==> src/rtl/dibit_symbol_transmitter.sv <==
// Serializes DATA_WIDTH-bit words into 2-bit symbols, MSB pair first.
// Both sides use valid/ready handshakes, and sym_oe lets the pad float when no symbol is offered.
module dibit_symbol_transmitter #(
  parameter int unsigned DATA_WIDTH = 8,
  parameter int unsigned CNT_WIDTH  = 16
) (
  input  logic                  clk,
  input  logic                  reset,
  input  logic [DATA_WIDTH-1:0] in_data,
  input  logic                  in_valid,
  output logic                  in_ready,
  output logic [1:0]            sym_out,
  output logic                  sym_valid,
  input  logic                  sym_ready,
  output logic                  sym_oe,
  output logic                  busy,
  output logic [CNT_WIDTH-1:0]  words_sent
);

  localparam int unsigned SYMS  = DATA_WIDTH / 2;
  localparam int unsigned IDX_W = (SYMS > 1) ? $clog2(SYMS) : 1;
  localparam logic [IDX_W-1:0] LAST_IDX = IDX_W'(SYMS - 1);

  if ((DATA_WIDTH < 2) || ((DATA_WIDTH % 2) != 0)) begin : g_bad_width
    $error("DATA_WIDTH must be even and >= 2");
  end

  typedef enum logic [0:0] {StIdle, StSend} state_e;

  state_e                state_q;
  logic [DATA_WIDTH-1:0] shift_q;
  logic [IDX_W-1:0]      idx_q;
  logic                  sym_valid_q;
  logic [CNT_WIDTH-1:0]  words_sent_q;

  logic last_sym;
  logic xfer;
  logic accept;

  assign last_sym = (state_q == StSend) && (idx_q == LAST_IDX);
  assign xfer     = sym_valid_q && sym_ready;
  // A new word can be taken while the final symbol of the current word is consumed.
  assign in_ready = !reset && ((state_q == StIdle) || (last_sym && sym_ready));
  assign accept   = in_valid && in_ready;

  always_ff @(posedge clk) begin
    if (reset) begin
      state_q      <= StIdle;
      shift_q      <= '0;
      idx_q        <= '0;
      sym_valid_q  <= 1'b0;
      words_sent_q <= '0;
    end else begin
      unique case (state_q)
        StIdle: begin
          if (accept) begin
            shift_q     <= in_data;
            idx_q       <= '0;
            sym_valid_q <= 1'b1;
            state_q     <= StSend;
          end
        end
        StSend: begin
          if (xfer) begin
            if (last_sym) begin
              words_sent_q <= words_sent_q + CNT_WIDTH'(1);
              idx_q        <= '0;
              if (accept) begin
                shift_q <= in_data;
              end else begin
                shift_q     <= '0;
                sym_valid_q <= 1'b0;
                state_q     <= StIdle;
              end
            end else begin
              shift_q <= shift_q << 2;
              idx_q   <= idx_q + IDX_W'(1);
            end
          end
        end
        default: begin
          state_q     <= StIdle;
          sym_valid_q <= 1'b0;
        end
      endcase
    end
  end

  assign sym_out    = sym_valid_q ? shift_q[DATA_WIDTH-1 -: 2] : 2'b00;
  assign sym_valid  = sym_valid_q;
  assign sym_oe     = sym_valid_q;
  assign busy       = (state_q == StSend);
  assign words_sent = words_sent_q;

endmodule

==> config.mk <==
export PLATFORM = ihp-sg13g2
export DESIGN_NAME = dibit_symbol_transmitter
export DESIGN_NICKNAME = d
export VERILOG_FILES = /design/src/rtl/dibit_symbol_transmitter.sv
export SDC_FILE = /design/constraint.sdc
export NUM_CORES = 1
export LEC_CHECK = 0
export BUFFER_PORTS_ARGS = -buffer_cell sg13g2_buf_2
export CAP_MARGIN = 5
export CORE_MARGIN = 22
export CORE_UTILIZATION = 58
export DETAILED_ROUTE_END_ITERATION = 16
export GPL_ROUTABILITY_DRIVEN = 0
export PLACE_DENSITY = 0.86
export REMOVE_ABC_BUFFERS = 1
export SLEW_MARGIN = 20
export SYNTH_ARGS = -nofsm -noshare
export SYNTH_HDL_FRONTEND = slang
export SYNTH_SLANG_ARGS = --single-unit
==> constraint.sdc <==
create_clock -name clk -period 3.5 [get_ports clk]
set_input_delay 0 -clock clk [delete_from_list [all_inputs] [get_ports clk]]
set_output_delay 0 -clock clk [all_outputs]
set_load 0.03 [all_outputs]
==> impl_metrics.yaml, run 1 <==
outcome:
  status: "completed"
sta:
  setup_violations: 0
  period_needed_ns: 1.31
  tightestPinTransition_ns: 0.309
  relSlewSlack: 0.877
  rsz0062_at_grt: "false"
  drv_fanout: 0
  fin_crit_sh: 0.374
  layout_setup_ws_ns: 2.19
  slew_viol_final: 0
  timing.final.hold_violations: 0
  finClkSkew_ns: 0.00743
  max_freq_mhz: 764
  setup_tns_ns: 0
route:
  detail_route.wl_per_cell_um: 21.7
  drtIter0Drc: 101
  via_per_inst: 5.72
  wl_um: 4940
  drc_errors: 0
  dr.pass1.iters: 4
  drt.antenna.violating_nets: 0
  via_count: 1304
finish:
  fin_util: 0.745
  syn_to_final_growth_pct: 22.4
  fin_nets: 242
  finalNonFillerCells: 228
  n_antenna_cell: 0
  drive_above_1_share: 0.167
floorplan:
  die_area_sq_um: 12300
  core_sq_um: 4290
  taps: 0
  io_pins: 34
  die_height_um: 111
  num_rows: 17
  die_w_um: 111
  start_util: 0.609
yosys:
  synth_cell_types: 25
  yosysMostFrequentCell: "dfrbpq_1"
  ys_seq_area_frac: 0.526
  synth_cells: 160
  synth_top_cell_area_share: 0.526
  synthTopCellsByArea: "dfrbpq_1, a21oi_1, o21ai_1, nor2_1, xnor2_1"
  synthesis.area_sq_um: 2610
  synth_area_leader_cell: "dfrbpq_1"
  synth_top_flop_cell: "dfrbpq_1"
  syn_area_per_cell_sq_um: 16.3
  yosys-top-cells-count: "dfrbpq_1, a21oi_1, o21ai_1"
  ys_ff_latch: 28
  yosysWarnings: 1
cts:
  cts_buffers: 5
  root_buffer: "buf_2"
  cts_tree: "done"
  cts_setup_buffers: 0
  clk_latency_ns: 0.21
  clk_path_buf_depth: 2
  htree_levels: 2
  cts.sinks: 28
  clk_pin_slew_ns: 0.08
global_routing:
  antenna_found_initial: 0
  grt_pass1_wl_um: 7730
  grt_max_degree: 9
  grt-ovfl-total: 0
  grt_pass1_vias: 1255
  grt_usage: 0.0568
critical_path:
  path_delay_family: "buffers and inverters"
  slowest_delay_ns: 0.26
  slowest_stage: "and3_1"
  cp_common_cell: "buf_1"
  crit_fanout: 8
  crit_required_ns: 3.58
  cp.arrival_ns: 1.39
  cp_cell_sequence: "buf_1 -> and3_1 -> a21o_1 -> buf_1 -> o21ai_1 -> a21oi_1"
  end_kind: "register"
  startpoint: "busy$_SDFF_PP0_"
  r2r-start: "busy$_SDFF_PP0_"
  start_kind: "register"
  critPathBufInv: 2
  critical_path_class: "reg -> reg"
worst_hold_path:
  min_from: "in_data[7]"
  hp-class: "in -> reg"
pwr:
  ir_worst_vdd_uv: 1240
  power_density_nw_per_um2: 179
  power_leakage_nw: 84.4
placed_design:
  dpl_worst_slack_ns: 2.24
  dp_hpwl_um: 3900
  placed_cells: 219
  portBuffers: 33
run:
  cap_violations: 0
metal layers:
layer | track usage | up-vias | wire length, um
Metal1 | - | 690 | -
Metal2 | 0.163 | 572 | 2810
Metal3 | 0.0758 | 42 | 1970
Metal4 | 0 | 0 | 165
Metal5 | 0 | - | 0
stage by stage:
| step | power [W] | area [sq um] | hold WS (ns) |
|---|---|---|---|
| 3_5_place_dp | 0.000486 | 3080 | 0.189 |
| 3_3_place_gp | 0.000484 | 3080 | 0.191 |
| 4_1_cts | 0.000571 | 3160 | 0.00565 |
| 2_1_floorplan | 0.000470 | 2710 | 0.0527 |
| 6_report | 0.000571 | 3190 | 0.0161 |
| 5_1_grt | 0.000587 | 3190 | 0.000857 |
logic make-up (layout without fill, tap and decap cells):
kind of cell	after synthesis	after routing	share of synthesized area
AO/OA/AOI/OAI	43	43	0.155
XOR/XNOR	10	10	0.0556
other	1	28	0.00278
AND/OR/NAND/NOR	59	59	0.208
flip-flops	28	28	0.526
buffers and inverters	19	60	0.0529
layout by cell type (no fill, tap or decap):
master,synthesis,layout
nand2_1,9,9
inv_1,8,8
xor2_1,3,3
a21o_1,1,1
or3_1,3,3
buf_2,4,38
o21ai_1,16,16
nand2b_1,1,1
dlygate4sd3_1,0,4
a21oi_1,20,20
nor2b_1,1,1
buf_1,6,10
and3_1,2,2
or4_1,1,1
nand3_1,7,7
nand3b_1,2,2
xnor2_1,7,7
nor3_1,6,6
and2_1,3,3
dfrbpq_1,28,28
nand4_1,6,6
nor2_1,14,14
tiehi,1,28
nor4_1,4,4
a22oi_1,6,6
state kept, by name, summed over array words and instances (netlist names):
signal and cells:
busy 1, sym_oe 1, words_sent 16, shift_q 8, idx_q 2
final timing paths:
kind | endpoint | slack (ns) | cells past startpoint
setup / recovery | shift_q[5]$_SDFFE_PP0P_ | 2.19 | 6
hold / removal | shift_q[7]$_SDFFE_PP0P_ | 0.02 | 3
setup reg to reg | shift_q[5]$_SDFFE_PP0P_ | 2.19 | 6
hold reg to reg | shift_q[0]$_SDFFE_PP0P_ | 0.32 | 2
power by group:
part / switching (W) / internal, W
clock network: 0.0000617 / 0.0000289
logic: 0.0000248 / 0.0000144
registers: 0.00000347 / 0.000438
total: 0.0000900 / 0.000481
layout make-up:
class | instances | area [sq um]
multi-input cells | 112 | 1090
tie cells | 28 | 203
flip-flops and latches | 28 | 1370
repair buffers | 47 | 437
inverters | 8 | 43.5
fillers | 192 | 1090
clock buffers | 5 | 45.4
what timing repair did:
action / 4_1_cts / 5_1_grt
hold buffers: 2 / 2
endpoints found under the hold margin: 2 / 2
resized for setup: 0 / 0
worst register-to-register path, delay by kind of cell (launching register included):
family / cells / stage delay, ns
AO/OA/AOI/OAI: 3 / 0.32
AND/OR/NAND/NOR: 1 / 0.26
buffers and inverters: 2 / 0.37
flip-flops: 1 / 0.24
Note: power is estimated with default switching activity, not from simulation.
==> run 2: changes to the inputs <==
--- a/config.mk
+++ b/config.mk
@@ -8,10 +8,10 @@
 export BUFFER_PORTS_ARGS = -buffer_cell sg13g2_buf_2
 export CAP_MARGIN = 5
 export CORE_MARGIN = 22
-export CORE_UTILIZATION = 58
+export CORE_UTILIZATION = 49
 export DETAILED_ROUTE_END_ITERATION = 16
 export GPL_ROUTABILITY_DRIVEN = 0
-export PLACE_DENSITY = 0.86
+export PLACE_DENSITY = 0.77
 export REMOVE_ABC_BUFFERS = 1
 export SLEW_MARGIN = 20
 export SYNTH_ARGS = -nofsm -noshare
==> constraint.sdc (replaced) <==
create_clock -name clk -period 1.14 [get_ports clk]
set_input_delay 0 -clock clk [delete_from_list [all_inputs] [get_ports clk]]
set_output_delay 0 -clock clk [all_outputs]
set_load 0.03 [all_outputs]
==> impl_metrics.yaml, run 2 (synthesis results as in run 1) <==
finish:
  n_antenna_cell: 0
  multi_input_area_sq_um: 1140
  largest_register_ffs: 16
  drive_above_1_share: 0.219
  final_common_cell: "buf_2"
  fin_nets: 256
  syn_to_final_growth_pct: 30.3
  fin_util: 0.653
  final_cell_mix: "buf_2, tiehi, dfrbpq_1, a21oi_1, buf_1"
  nFillCells: 275
  ff_latch_area_sq_um: 1370
sta:
  tightestPinTransition_ns: 0.187
  timing.final.hold_violations: 0
  fin_crit_sh: 0.951
  period_needed_ns: 1.08
  relSlewSlack: 0.925
  finClkSkew_ns: 0.00153
  drv_fanout: 0
  setup_tns_ns: 0
  max_freq_mhz: 922
  setup_violations: 0
  slew_viol_final: 0
critical_path:
  cp.arrival_ns: 1.15
  end_kind: "register"
  slowest_stage: "or4_1"
  critPathBufInv: 2
  critical_path_class: "reg -> reg"
  cp_num_cells: 6
  crit_fanout: 8
  ff2ff_setup_slack_ns: 0.06
  cp_cell_sequence: "nand4_1 -> buf_2 -> or4_1 -> buf_4 -> or3_1 -> a21oi_1"
  slowest_delay_ns: 0.21
  rr_worst_depth: 6
  crit_required_ns: 1.20
  start_kind: "register"
  path_delay_family: "simple AND/OR/NAND/NOR gates"
pwr:
  power_leakage_nw: 127
  ir_worst_vdd_uv: 4890
  power_density_nw_per_um2: 543
cts:
  clk_path_buf_depth: 2
  cts_buffers: 5
  htree_levels: 2
  clk_pin_slew_ns: 0.05
  clk_latency_ns: 0.19
  root_buffer: "buf_4"
  cts_tree: "done"
  cts.sinks: 28
run:
  cap_violations: 0
route:
  wl_um: 5320
  drc_errors: 0
  dr_wl_metal3_um: 1940
  via_per_inst: 5.63
  drtIter0Drc: 98
  wl_metal2_um: 3210
  detail_route.wl_per_cell_um: 22.0
  wl_metal4_um: 166
  dr.pass1.iters: 4
  via_count: 1363
  drt.antenna.violating_nets: 0
global_routing:
  grt_max_degree: 9
  grt_pass1_vias: 1366
  antenna_found_initial: 0
  grt_usage: 0.0552
  grt-ovfl-total: 0
  grt_pass1_wl_um: 8450
worst_hold_path:
  hold_depth: 3
  hp-class: "in -> reg"
floorplan:
  die_height_um: 117
  num_rows: 19
  die_w_um: 117
  taps: 0
  io_pins: 34
  die_area_sq_um: 13700
  start_util: 0.501
  core_sq_um: 5210
placed_design:
  dp_hpwl_um: 4230
  portBuffers: 33
outcome:
  status: "completed"
[run 2: final timing paths]
check / from / to
worst max-delay path: sym_oe$_SDFFE_PP0P_ / words_sent[14]$_SDFFE_PP0P_
worst min-delay path: in_valid / busy$_SDFF_PP0_
worst max register to register: sym_oe$_SDFFE_PP0P_ / words_sent[14]$_SDFFE_PP0P_
worst min register to register: shift_q[0]$_SDFFE_PP0P_ / shift_q[0]$_SDFFE_PP0P_
[run 2: area by class of cell]
cell class / instances / area share
multi-input cells: 112 / 0.337
clock buffers: 5 / 0.0213
tie cells: 28 / 0.0598
flip-flops and latches: 28 / 0.404
inverters: 8 / 0.0128
repair buffers: 61 / 0.165
[run 2: metal layers]
metal	vias to the layer above	part of all wire	GRT usage
Metal1	718	-	-
Metal2	603	0.60	0.160
Metal3	40	0.36	0.0721
Metal4	2	0.031	0
Metal5	-	0.00019	0
[run 2: per-stage QoR]
stage	instances	hold slack (ns)	area (sq um)	power, W	worst slack, ns
6_report	242	0.0327	3400	0.00185	0.0555
5_1_grt	242	0.0183	3400	0.00190	-0.0380
4_1_cts	240	0.0221	3330	0.00186	-0.0136
3_3_place_gp	232	0.172	3180	0.00149	0.00853
2_1_floorplan	176	0.0527	2710	0.00144	-0.362
3_5_place_dp	232	0.171	3180	0.00150	-0.0542
[run 2: worst reg2reg max path, delay by kind of cell, from the launching register on]
family | cells | stage delay, ns
compound gates | 1 | 0.08
simple gates | 3 | 0.47
flops | 1 | 0.19
buf+inv | 2 | 0.22
[run 2: report_power, final]
group	internal, W	switching [W]
logic	0.0000467	0.0000789
registers	0.00135	0.00000828
clock network	0.000162	0.000196
[run 2: repair_timing]
action                                  in CTS  in global routing
resized for setup                            3                 12
hold buffers                                 3                  0
setup buffers                                0                  2
pin swaps                                    2                  5
endpoints found under the setup margin       3                 19
hold endpoints to repair                     3                  0
==> run 3: changes to the inputs <==
--- a/config.mk
+++ b/config.mk
@@ -8,10 +8,9 @@
 export BUFFER_PORTS_ARGS = -buffer_cell sg13g2_buf_2
 export CAP_MARGIN = 5
 export CORE_MARGIN = 22
-export CORE_UTILIZATION = 49
+export CORE_UTILIZATION = 40
 export DETAILED_ROUTE_END_ITERATION = 16
 export GPL_ROUTABILITY_DRIVEN = 0
-export PLACE_DENSITY = 0.77
 export REMOVE_ABC_BUFFERS = 1
 export SLEW_MARGIN = 20
 export SYNTH_ARGS = -nofsm -noshare
==> impl_metrics.yaml, run 3 (synthesis results as in run 1) <==
sta:
  relSlewSlack: 0.928
  setup_violations: 0
  drv_fanout: 0
  tightestPinTransition_ns: 0.181
  fin_crit_sh: 0.944
  slew_viol_final: 0
  layout_setup_ws_ns: 0.0634
  setup_tns_ns: 0
  max_freq_mhz: 929
  finClkSkew_ns: 0.00696
  rsz0062_at_grt: "true"
  timing.final.hold_violations: 0
  period_needed_ns: 1.08
placed_design:
  portBuffers: 33
  dpl_worst_slack_ns: 0.0190
  dp_hpwl_um: 3940
finish:
  final_cell_mix: "buf_2, tiehi, dfrbpq_1, buf_1, a21oi_1"
  final_common_cell: "buf_2"
  ff_latch_area_sq_um: 1380
  fin_nets: 262
  nFillCells: 382
  drive_above_1_share: 0.210
  multi_input_area_sq_um: 1140
  n_antenna_cell: 0
  syn_to_final_growth_pct: 30.6
  largest_register_ffs: 16
floorplan:
  die_w_um: 125
  taps: 0
  die_area_sq_um: 15600
  start_util: 0.408
  num_rows: 21
  io_pins: 34
  core_sq_um: 6400
  die_height_um: 125
critical_path:
  cp.arrival_ns: 1.14
  crit_required_ns: 1.21
  critical_path_class: "reg -> reg"
  end_kind: "register"
  start_kind: "register"
  crit_fanout: 8
pwr:
  power_leakage_nw: 197
  ir_worst_vdd_uv: 7600
  power_density_nw_per_um2: 544
cts:
  root_buffer: "buf_4"
  cts_buffers: 5
  cts.sinks: 28
  clk_pin_slew_ns: 0.05
  clk_path_buf_depth: 2
  cts_tree: "done"
  htree_levels: 2
  clk_latency_ns: 0.20
route:
  wl_um: 5060
  dr.pass1.iters: 4
  drt.antenna.violating_nets: 0
  via_count: 1304
  drc_errors: 0
  drtIter0Drc: 62
  via_per_inst: 5.26
  detail_route.wl_per_cell_um: 20.4
global_routing:
  grt_max_degree: 9
  grt_usage: 0.0454
  grt-ovfl-total: 0
  antenna_found_initial: 0
  grt_pass1_vias: 1345
  grt_pass1_wl_um: 7860
worst_hold_path:
  hp-class: "in -> reg"
outcome:
  status: "completed"
run:
  cap_violations: 0
==> run 3: cell types whose count changed in the layout (fill, tap and decap cells not counted), sizes merged <==
| cell | delta |
|---|---|
| dlygate4sd3 | -1 |
| buf | +7 |
==> run 3: cell type report <==
cell class / count / share of cell area
Sequential cell: 28 / 0.404
Multi-Input combinational cell: 112 / 0.333
Timing Repair Buffer: 67 / 0.169
Tie cell: 28 / 0.0596
Clock buffer: 5 / 0.0213
Inverter: 8 / 0.0128
==> run 3: critical path, stage by stage (launching register included) <==
cell	delay [ns]
dfrbpq_1	0.19
nand4_1	0.14
buf_1	0.19
nor4_2	0.19
nand4_1	0.15
a21oi_1	0.09
==> run 3: final timing paths <==
path / slack, ns / end / cells past startpoint / from
max: 0.06 / words_sent[13]$_SDFFE_PP0P_ / 5 / busy$_SDFF_PP0_
min: 0.03 / shift_q[7]$_SDFFE_PP0P_ / 3 / in_data[7]
max reg2reg: 0.06 / words_sent[13]$_SDFFE_PP0P_ / 5 / busy$_SDFF_PP0_
min reg2reg: 0.31 / shift_q[0]$_SDFFE_PP0P_ / 2 / shift_q[0]$_SDFFE_PP0P_
==> run 3: repair_timing <==
action | CTS | global route
endpoints found under the setup margin | 1 | 15
gates resized for setup | 1 | 9
pin swaps | 0 | 3
hold buffers | 2 | 0
endpoints found under the hold margin | 2 | 0
setup buffers | 0 | 6
==> run 3: routing by layer <==
metal | track usage | wire [um]
Metal5 | 0 | 0
Metal2 | 0.111 | 2840
Metal4 | 0 | 28
Metal3 | 0.0746 | 2190
==> run 3: where the power goes <==
group / internal, W / total, W / switching (W)
sequential: 0.00135 / 0.00136 / 0.00000841
clock: 0.000163 / 0.000367 / 0.000204
combinational: 0.0000466 / 0.000123 / 0.0000767
==> run 3: through the flow <==
stage	total power (W)	util	instances	cell area, sq um	hold WS [ns]
after detailed placement	0.00150	0.501	235	3210	0.198
after floorplan	0.00144	-	176	2710	0.0527
after global placement	0.00150	0.501	235	3210	0.188
final	0.00185	0.532	248	3410	0.0258
after global routing	0.00192	0.532	248	3410	0.00836
after CTS	0.00186	0.519	242	3320	0.0166
